**config.mk**
```make
export PLATFORM = ihp-sg13g2
export DESIGN_NAME = multicycle_mips
export DESIGN_NICKNAME = d
export VERILOG_FILES = /design/src/rtl/multicycle_mips.sv
export SDC_FILE = /design/constraint.sdc
export NUM_CORES = 2
export LEC_CHECK = 0
export ABC_AREA = 0
export BUFFER_PORTS_ARGS = -buffer_cell sg13g2_buf_2
export CAP_MARGIN = 20
export CORE_MARGIN = 35
export CORE_UTILIZATION = 67
export CTS_BUF_LIST = sg13g2_buf_16
export DETAILED_ROUTE_END_ITERATION = 6
export PLACE_DENSITY = 0.85
export SETUP_SLACK_MARGIN = 0.02
export SLEW_MARGIN = 20
export SYNTH_ARGS = -nofsm -noshare
export SYNTH_HDL_FRONTEND = slang
export SYNTH_SLANG_ARGS = --single-unit
export TNS_END_PERCENT = 10
```
**constraint.sdc**
```tcl
create_clock -name clk -period 5.95 [get_ports clk]
set_input_delay 0.2975 -clock clk [delete_from_list [all_inputs] [get_ports clk]]
set_output_delay 0.2975 -clock clk [all_outputs]
set_load 0.1 [all_outputs]
```
**src/rtl/multicycle_mips.sv**
```systemverilog
// Multi-cycle MIPS core (add/sub/and/or/slt, lw, sw, beq, j, jal, jr) with one shared ALU
// sequenced by a FETCH/DECODE/EXEC/MEM/WB state machine and handshaked memories.
module multicycle_mips #(
    parameter int          DATA_W   = 32,
    parameter int          DADDR_W  = 7,
    parameter logic [31:0] RESET_PC = 32'h0000_0000,
    parameter int          NUM_REGS = 32
) (
    input  logic               clk,
    input  logic               rst_n,
    output logic [31:0]        IR_addr,
    output logic               IR_req,
    input  logic [31:0]        IR,
    input  logic               IR_valid,
    output logic               CEN,
    output logic               WEN,
    output logic               OEN,
    output logic [DADDR_W-1:0] A,
    output logic [DATA_W-1:0]  ReadData2,
    input  logic [DATA_W-1:0]  ReadDataMem,
    input  logic               mem_ready,
    output logic [DATA_W-1:0]  RF_writedata,
    output logic               retire
);
    localparam int RW = (NUM_REGS > 1) ? $clog2(NUM_REGS) : 1;

    localparam logic [5:0] OP_RTYPE = 6'b000000;
    localparam logic [5:0] OP_J     = 6'b000010;
    localparam logic [5:0] OP_JAL   = 6'b000011;
    localparam logic [5:0] OP_BEQ   = 6'b000100;
    localparam logic [5:0] OP_LW    = 6'b100011;
    localparam logic [5:0] OP_SW    = 6'b101011;
    localparam logic [5:0] FN_ADD   = 6'b100000;
    localparam logic [5:0] FN_SUB   = 6'b100010;
    localparam logic [5:0] FN_AND   = 6'b100100;
    localparam logic [5:0] FN_OR    = 6'b100101;
    localparam logic [5:0] FN_SLT   = 6'b101010;
    localparam logic [5:0] FN_JR    = 6'b001000;
    localparam logic [4:0] RA_IDX   = 5'd31;

    typedef enum logic [2:0] {
        FETCH  = 3'd0,
        DECODE = 3'd1,
        EXEC   = 3'd2,
        MEM    = 3'd3,
        WB     = 3'd4
    } state_t;

    state_t            state_r, next_state_s;
    logic [31:0]       pc_r, pc_next_s, ir_r;
    logic [DATA_W-1:0] a_r, b_r, imm_r, alu_out_r, mdr_r;
    logic [DATA_W-1:0] regs_r [NUM_REGS];
    logic              ir_req_r, cen_r, wen_r, retire_r;
    logic [DATA_W-1:0] rf_wd_r;

    logic [5:0]        opcode_s, funct_s;
    logic [RW-1:0]     rs_s, rt_s, rd_s, ra_s;
    logic              is_rtype_s, is_alu_r_s, is_jr_s, is_lw_s, is_sw_s;
    logic              is_beq_s, is_jump_s, is_jal_s;
    logic [DATA_W-1:0] alu_res_s, rf_wdata_s;
    logic [RW-1:0]     rf_waddr_s;
    logic              rf_we_s, retire_s;

    // Field extraction and instruction classification from the latched instruction
    always_comb begin
        opcode_s   = ir_r[31:26];
        funct_s    = ir_r[5:0];
        rs_s       = ir_r[21 +: RW];
        rt_s       = ir_r[16 +: RW];
        rd_s       = ir_r[11 +: RW];
        ra_s       = RA_IDX[RW-1:0];
        is_rtype_s = (opcode_s == OP_RTYPE);
        is_jr_s    = is_rtype_s && (funct_s == FN_JR);
        is_lw_s    = (opcode_s == OP_LW);
        is_sw_s    = (opcode_s == OP_SW);
        is_beq_s   = (opcode_s == OP_BEQ);
        is_jal_s   = (opcode_s == OP_JAL);
        is_jump_s  = (opcode_s == OP_J) || is_jal_s;
        is_alu_r_s = 1'b0;
        case (funct_s)
            FN_ADD, FN_SUB, FN_AND, FN_OR, FN_SLT: is_alu_r_s = is_rtype_s;
            default:                               is_alu_r_s = 1'b0;
        endcase
    end

    // Shared ALU: register ops for R-type, base+offset for loads/stores
    always_comb begin
        alu_res_s = a_r + imm_r;
        if (is_alu_r_s) begin
            case (funct_s)
                FN_ADD:  alu_res_s = a_r + b_r;
                FN_SUB:  alu_res_s = a_r - b_r;
                FN_AND:  alu_res_s = a_r & b_r;
                FN_OR:   alu_res_s = a_r | b_r;
                FN_SLT:  alu_res_s = {{(DATA_W-1){1'b0}}, ($signed(a_r) < $signed(b_r))};
                default: alu_res_s = a_r + b_r;
            endcase
        end else begin
            alu_res_s = a_r + imm_r;
        end
    end

    // Next-state, PC update, register-file write and retire decisions
    always_comb begin
        next_state_s = state_r;
        pc_next_s    = pc_r;
        rf_we_s      = 1'b0;
        rf_waddr_s   = rd_s;
        rf_wdata_s   = alu_out_r;
        retire_s     = 1'b0;
        case (state_r)
            FETCH: begin
                if (IR_valid) begin
                    next_state_s = DECODE;
                    pc_next_s    = pc_r + 32'd4;
                end else begin
                    next_state_s = FETCH;
                end
            end
            DECODE: next_state_s = EXEC;
            EXEC: begin
                if (is_alu_r_s) begin
                    next_state_s = WB;
                end else if (is_lw_s || is_sw_s) begin
                    next_state_s = MEM;
                end else begin
                    // Control transfers and unknown encodings all finish here
                    retire_s     = 1'b1;
                    next_state_s = FETCH;
                    if (is_beq_s) begin
                        if (a_r == b_r) begin
                            pc_next_s = pc_r + {imm_r[29:0], 2'b00};
                        end else begin
                            pc_next_s = pc_r;
                        end
                    end else if (is_jump_s) begin
                        pc_next_s  = {pc_r[31:28], ir_r[25:0], 2'b00};
                        rf_we_s    = is_jal_s;
                        rf_waddr_s = ra_s;
                        rf_wdata_s = DATA_W'(pc_r);
                    end else if (is_jr_s) begin
                        pc_next_s = a_r[31:0];
                    end else begin
                        pc_next_s = pc_r;
                    end
                end
            end
            MEM: begin
                if (mem_ready) begin
                    if (is_sw_s) begin
                        retire_s     = 1'b1;
                        next_state_s = FETCH;
                    end else begin
                        next_state_s = WB;
                    end
                end else begin
                    next_state_s = MEM;
                end
            end
            WB: begin
                rf_we_s      = 1'b1;
                rf_waddr_s   = is_lw_s ? rt_s : rd_s;
                rf_wdata_s   = is_lw_s ? mdr_r : alu_out_r;
                retire_s     = 1'b1;
                next_state_s = FETCH;
            end
            default: next_state_s = FETCH;
        endcase
    end

    // State, PC and registered memory-control / retire outputs
    always_ff @(posedge clk or negedge rst_n) begin
        if (!rst_n) begin
            state_r  <= FETCH;
            pc_r     <= RESET_PC;
            ir_req_r <= 1'b1;
            cen_r    <= 1'b1;
            wen_r    <= 1'b1;
            retire_r <= 1'b0;
        end else begin
            state_r  <= next_state_s;
            pc_r     <= pc_next_s;
            ir_req_r <= (next_state_s == FETCH);
            cen_r    <= (next_state_s != MEM);
            wen_r    <= !((next_state_s == MEM) && is_sw_s);
            retire_r <= retire_s;
        end
    end

    // Datapath latches: instruction, operands, immediate, ALU result, load data
    always_ff @(posedge clk or negedge rst_n) begin
        if (!rst_n) begin
            ir_r      <= 32'd0;
            a_r       <= {DATA_W{1'b0}};
            b_r       <= {DATA_W{1'b0}};
            imm_r     <= {DATA_W{1'b0}};
            alu_out_r <= {DATA_W{1'b0}};
            mdr_r     <= {DATA_W{1'b0}};
        end else begin
            if ((state_r == FETCH) && IR_valid) begin
                ir_r <= IR;
            end
            if (state_r == DECODE) begin
                a_r   <= regs_r[rs_s];
                b_r   <= regs_r[rt_s];
                imm_r <= {{(DATA_W-16){ir_r[15]}}, ir_r[15:0]};
            end
            if (state_r == EXEC) begin
                alu_out_r <= alu_res_s;
            end
            if ((state_r == MEM) && mem_ready && is_lw_s) begin
                mdr_r <= ReadDataMem;
            end
        end
    end

    // Register file; index 0 is never written so it always reads zero
    always_ff @(posedge clk or negedge rst_n) begin
        if (!rst_n) begin
            for (int i = 0; i < NUM_REGS; i++) begin
                regs_r[i] <= {DATA_W{1'b0}};
            end
            rf_wd_r <= {DATA_W{1'b0}};
        end else if (rf_we_s && (rf_waddr_s != {RW{1'b0}})) begin
            regs_r[rf_waddr_s] <= rf_wdata_s;
            rf_wd_r            <= rf_wdata_s;
        end
    end

    assign IR_addr      = pc_r;
    assign IR_req       = ir_req_r;
    assign CEN          = cen_r;
    assign WEN          = wen_r;
    assign OEN          = 1'b0;
    assign A            = alu_out_r[DADDR_W+1:2];
    assign ReadData2    = b_r;
    assign RF_writedata = rf_wd_r;
    assign retire       = retire_r;

endmodule
```
==> run_results.csv <==
group,metric,value,unit
outcome,status,"complete, but fails checks",
outcome,violations,"fanout limit",
power_and_ir_drop,netSwitchingFraction,32.30,%
routing,drt_iter0_markers,8256,
yosys,synth-simple-area-share,11.14,%
grt,gr-usage-all-layers,17.63,%
clock_network,numCtsBuffers,204,
die,ios,176,
critical_path,slowest_stage,"nand2_1",
power_and_ir_drop,intPower,25040,uW
critical_path,critPathTopFamily,"simple AND/OR/NAND/NOR gates",
routing,dr.pass1.iters,6,
layout,fin_util,73.88,%
timing,fin_crit,4.239,ns
yosys,synth.distinct_cells,45,
grt,grt_max_degree,17,
placed_design,port-buffer-count,174,
hold_path,hold_path.class,"input port to flop",
power_and_ir_drop,pwr-share-clk,21.2,%
clock_network,clk_path_buf_depth,4,
layout,synthToLayoutAreaGrowth,8.643,%
yosys,syn-num-nets,6956,
yosys,ys_seq_elements,1239,
critical_path,critPathArrivalTime,4.54,ns
critical_path,rr_worst_depth,14,
routing,routed_wl,378600,um
clock_network,clk_latency,0.44,ns
power_and_ir_drop,switching_power,11950,uW
yosys,synth_comb_area_leader,"multiplexers",
clock_network,cts.sinks,1239,
timing,whs,0.09317,ns
die,die_w,514.5,um
clock_network,cts-resized-gates,0,
grt,antenna_found_initial,0,
layout,nets,7553,
grt,grt_first_pass_wirelength,539600,um
timing,hold_viol,0,
power_and_ir_drop,cellLeakagePower,4.412,uW
critical_path,crit_path_frequent_cell,"buf_1",
die,start_util,68.00,%
timing,fmax,235.9,MHz
placed_design,hpwl,254600,um
critical_path,cp-end-kind,"flop",
timing,tightestPinTransition,1.555,ns
layout,drive_gt1_share,5.541,%
yosys,syn_inst,6888,
clock_network,cts_max_level,5,
hold_path,hold_depth,2,
timing,fin_skew,0.02065,ns
power_and_ir_drop,p_per_area,257.2,mW/mm2
die,rows,116,
yosys,ys_seq_area_share,45.85,%
timing,rsz0062_at_grt,"no",
timing,min_period_over_period,71.24,%
power_and_ir_drop,p_seq_share,38.6,%
layout,num-fill-cells,6741,
placed_design,gp_congestion,0.5327,
yosys,synth_warnings,1,
routing,viasPerCell,8.959,
die,core,0.1947,mm2
yosys,synth_area_per_cell,19.22,um2
routing,drc,0,
die,n_tap_cell,0,
timing,slew_headroom,37.99,%
timing,slew_viol_final,0,
clock_network,clkTransAtPathRegs,0.02,ns
timing,setup_viol,0,
timing,fin_setup_tns,0,ns
power_and_ir_drop,vdd_drop_max,8.023,mV
job,drv_cap,0,
critical_path,crit_cells,14,
yosys,synth_compound_area_share,11.60,%
timing,drv_fanout,1,
yosys,synth_mux_area_share,23.25,%
critical_path,r2r_setup_slack,1.71,ns
critical_path,cp-start-kind,"flop",
die,dieArea,0.2647,mm2
grt,grt_pass1_vias,61620,
clock_network,tritoncts,"done",
critical_path,timing_worst_setup_path_type,"flop to flop",
power_and_ir_drop,combinationalPowerShare,40.2,%
yosys,synth_area,0.1324,mm2
routing,vias,67110,
critical_path,max_stage_delay,0.63,ns
die,fp.dieH,514.5,um
critical_path,worstPathCellList,"nor2b_2 -> nand4_1 -> nor3_2 -> buf_1 -> mux2_1 -> or2_1 -> nor3_1 -> nand2_1 -> buf_1 -> buf_1 -> buf_1 -> buf_1 -> nand2_1 -> o21ai_1",
routing,antenna_left,0,
clock_network,cts_setup_buffers,0,
critical_path,worstPathRequired,6.25,ns
clock_network,cts-root-buf,"buf_16",
routing,wl_per_cell,50.55,um
yosys,synth-xor-area-share,1.316,%
critical_path,crit_path_max_fanout,8,
critical_path,critical_path_buf_inv_count,5,
grt,grt.overflow.total,0,
==> area by class of cell <==
| class | count | area, um2 | area share [%] |
|---|---|---|---|
| sequential | 1239 | 60700 | 42.20 |
| clock buffer | 209 | 9480 | 6.591 |
| clock inverter | 1 | 5.443 | 0.003785 |
| tie | 1 | 7.258 | 0.005046 |
| antenna | 1 | 5.443 | 0.003785 |
| inverter | 128 | 711.2 | 0.4945 |
| multi-input combinational | 4614 | 62630 | 43.55 |
| timing repair buffer | 1297 | 10280 | 7.150 |
==> worst paths after layout <==
| check | from | to |
|---|---|---|
| min in group asynchronous | rst_n | RF_writedata[21]$_DFFE_PN0P_ |
| min | IR[23] | ir_r[23]$_DFFE_PN0P_ |
| min reg2reg | RF_writedata[11]$_DFFE_PN0P_ | RF_writedata[11]$_DFFE_PN0P_ |
| max | ir_r[27]$_DFFE_PN0P_ | regs_r[835]$_DFFE_PN0P_ |
| max in group asynchronous | rst_n | regs_r[903]$_DFFE_PN0P_ |
| max reg2reg | ir_r[27]$_DFFE_PN0P_ | regs_r[835]$_DFFE_PN0P_ |
==> Yosys cell counts, drive strengths merged <==
cell / n / area [um2]
buf: 906 / 8334
nand3b: 10 / 127.0
and2: 35 / 317.5
a221oi: 99 / 1437
nor2b: 61 / 557.0
and3: 21 / 266.7
and4: 9 / 132.5
xor2: 37 / 537.1
nor2: 211 / 1542
dfrbpq: 1239 / 60700
inv: 128 / 711.2
or2: 39 / 355.6
nand2: 1049 / 7617
a21oi: 288 / 2635
o21ai: 1029 / 9335
a21o: 89 / 1130
nand3: 86 / 780.2
tielo: 1 / 7.258
mux2: 550 / 9981
or3: 17 / 219.5
nand2b: 100 / 907.2
or4: 24 / 357.4
nand4: 28 / 304.8
nor4: 31 / 359.3
mux4: 546 / 20800
nor3: 96 / 899.9
xnor2: 83 / 1205
a22oi: 76 / 824.5
==> cell usage in the layout (no fill, tap or decap), drive strengths merged, types with 96 or more instances in the layout <==
cell,n
nand2b,100
nand2,1049
mux2,550
dfrbpq,1239
a21oi,288
nor3,96
o21ai,1029
a221oi,99
nor2,211
buf,1445
mux4,546
inv,129
==> metrics by stage <==
| stage | cells | total power, uW | instance area, um2 | worst slack (ns) |
|---|---|---|---|---|
| 2_1_floorplan | 6888 | 25190 | 132400 | 3.432 |
| 3_3_place_gp | 7218 | 27950 | 133300 | 2.166 |
| 3_5_place_dp | 7218 | 28300 | 133300 | 2.034 |
| 4_1_cts | 7486 | 36310 | 143800 | 1.781 |
| 5_1_grt | 7489 | 37710 | 143800 | 1.594 |
| 6_report | 7490 | 37000 | 143800 | 1.711 |
==> kinds of logic (layout without fill, tap and decap cells) <==
group,count (synthesis),after routing
mux,1096,1096
simple gates,1817,1817
other cells,1,2
flops,1239,1239
xor+xnor,120,120
compound gates,1581,1581
buf+inv,1034,1635
==> flip-flops by register name, summed over array words and instances, names as in the netlist <==
name,cells
IR_req,1
state_r,3
retire,1
WEN,1
regs_r,992
a_r,32
ir_r,32
IR_addr,32
ReadData2,32
mdr_r,32
RF_writedata,32
imm_r,16
alu_out_r,32
CEN,1
==> power by group through the flow <==
stage                     clock network, uW  logic (uW)  registers (uW)
after floorplan                           0       10600           14600
after global placement                    0       13800           14100
after detailed placement                  0       14100           14200
after CTS                              7700       14400           14200
after global routing                   8020       15300           14300
final                                  7860       14900           14300
==> metal layers <==
layer	track usage, %	up-vias	wire [um]
Metal5	0.7048	-	5953
Metal4	5.020	359	62760
Metal3	24.95	7046	150100
Metal2	41.82	32280	159800
Metal1	-	27420	-
==> timing repair <==
action | CTS | global route
hold buffers | 58 | 3
hold endpoints to repair | 58 | 3
endpoints found under the setup margin | 0 | 0
(Power assumes the default switching activity.)
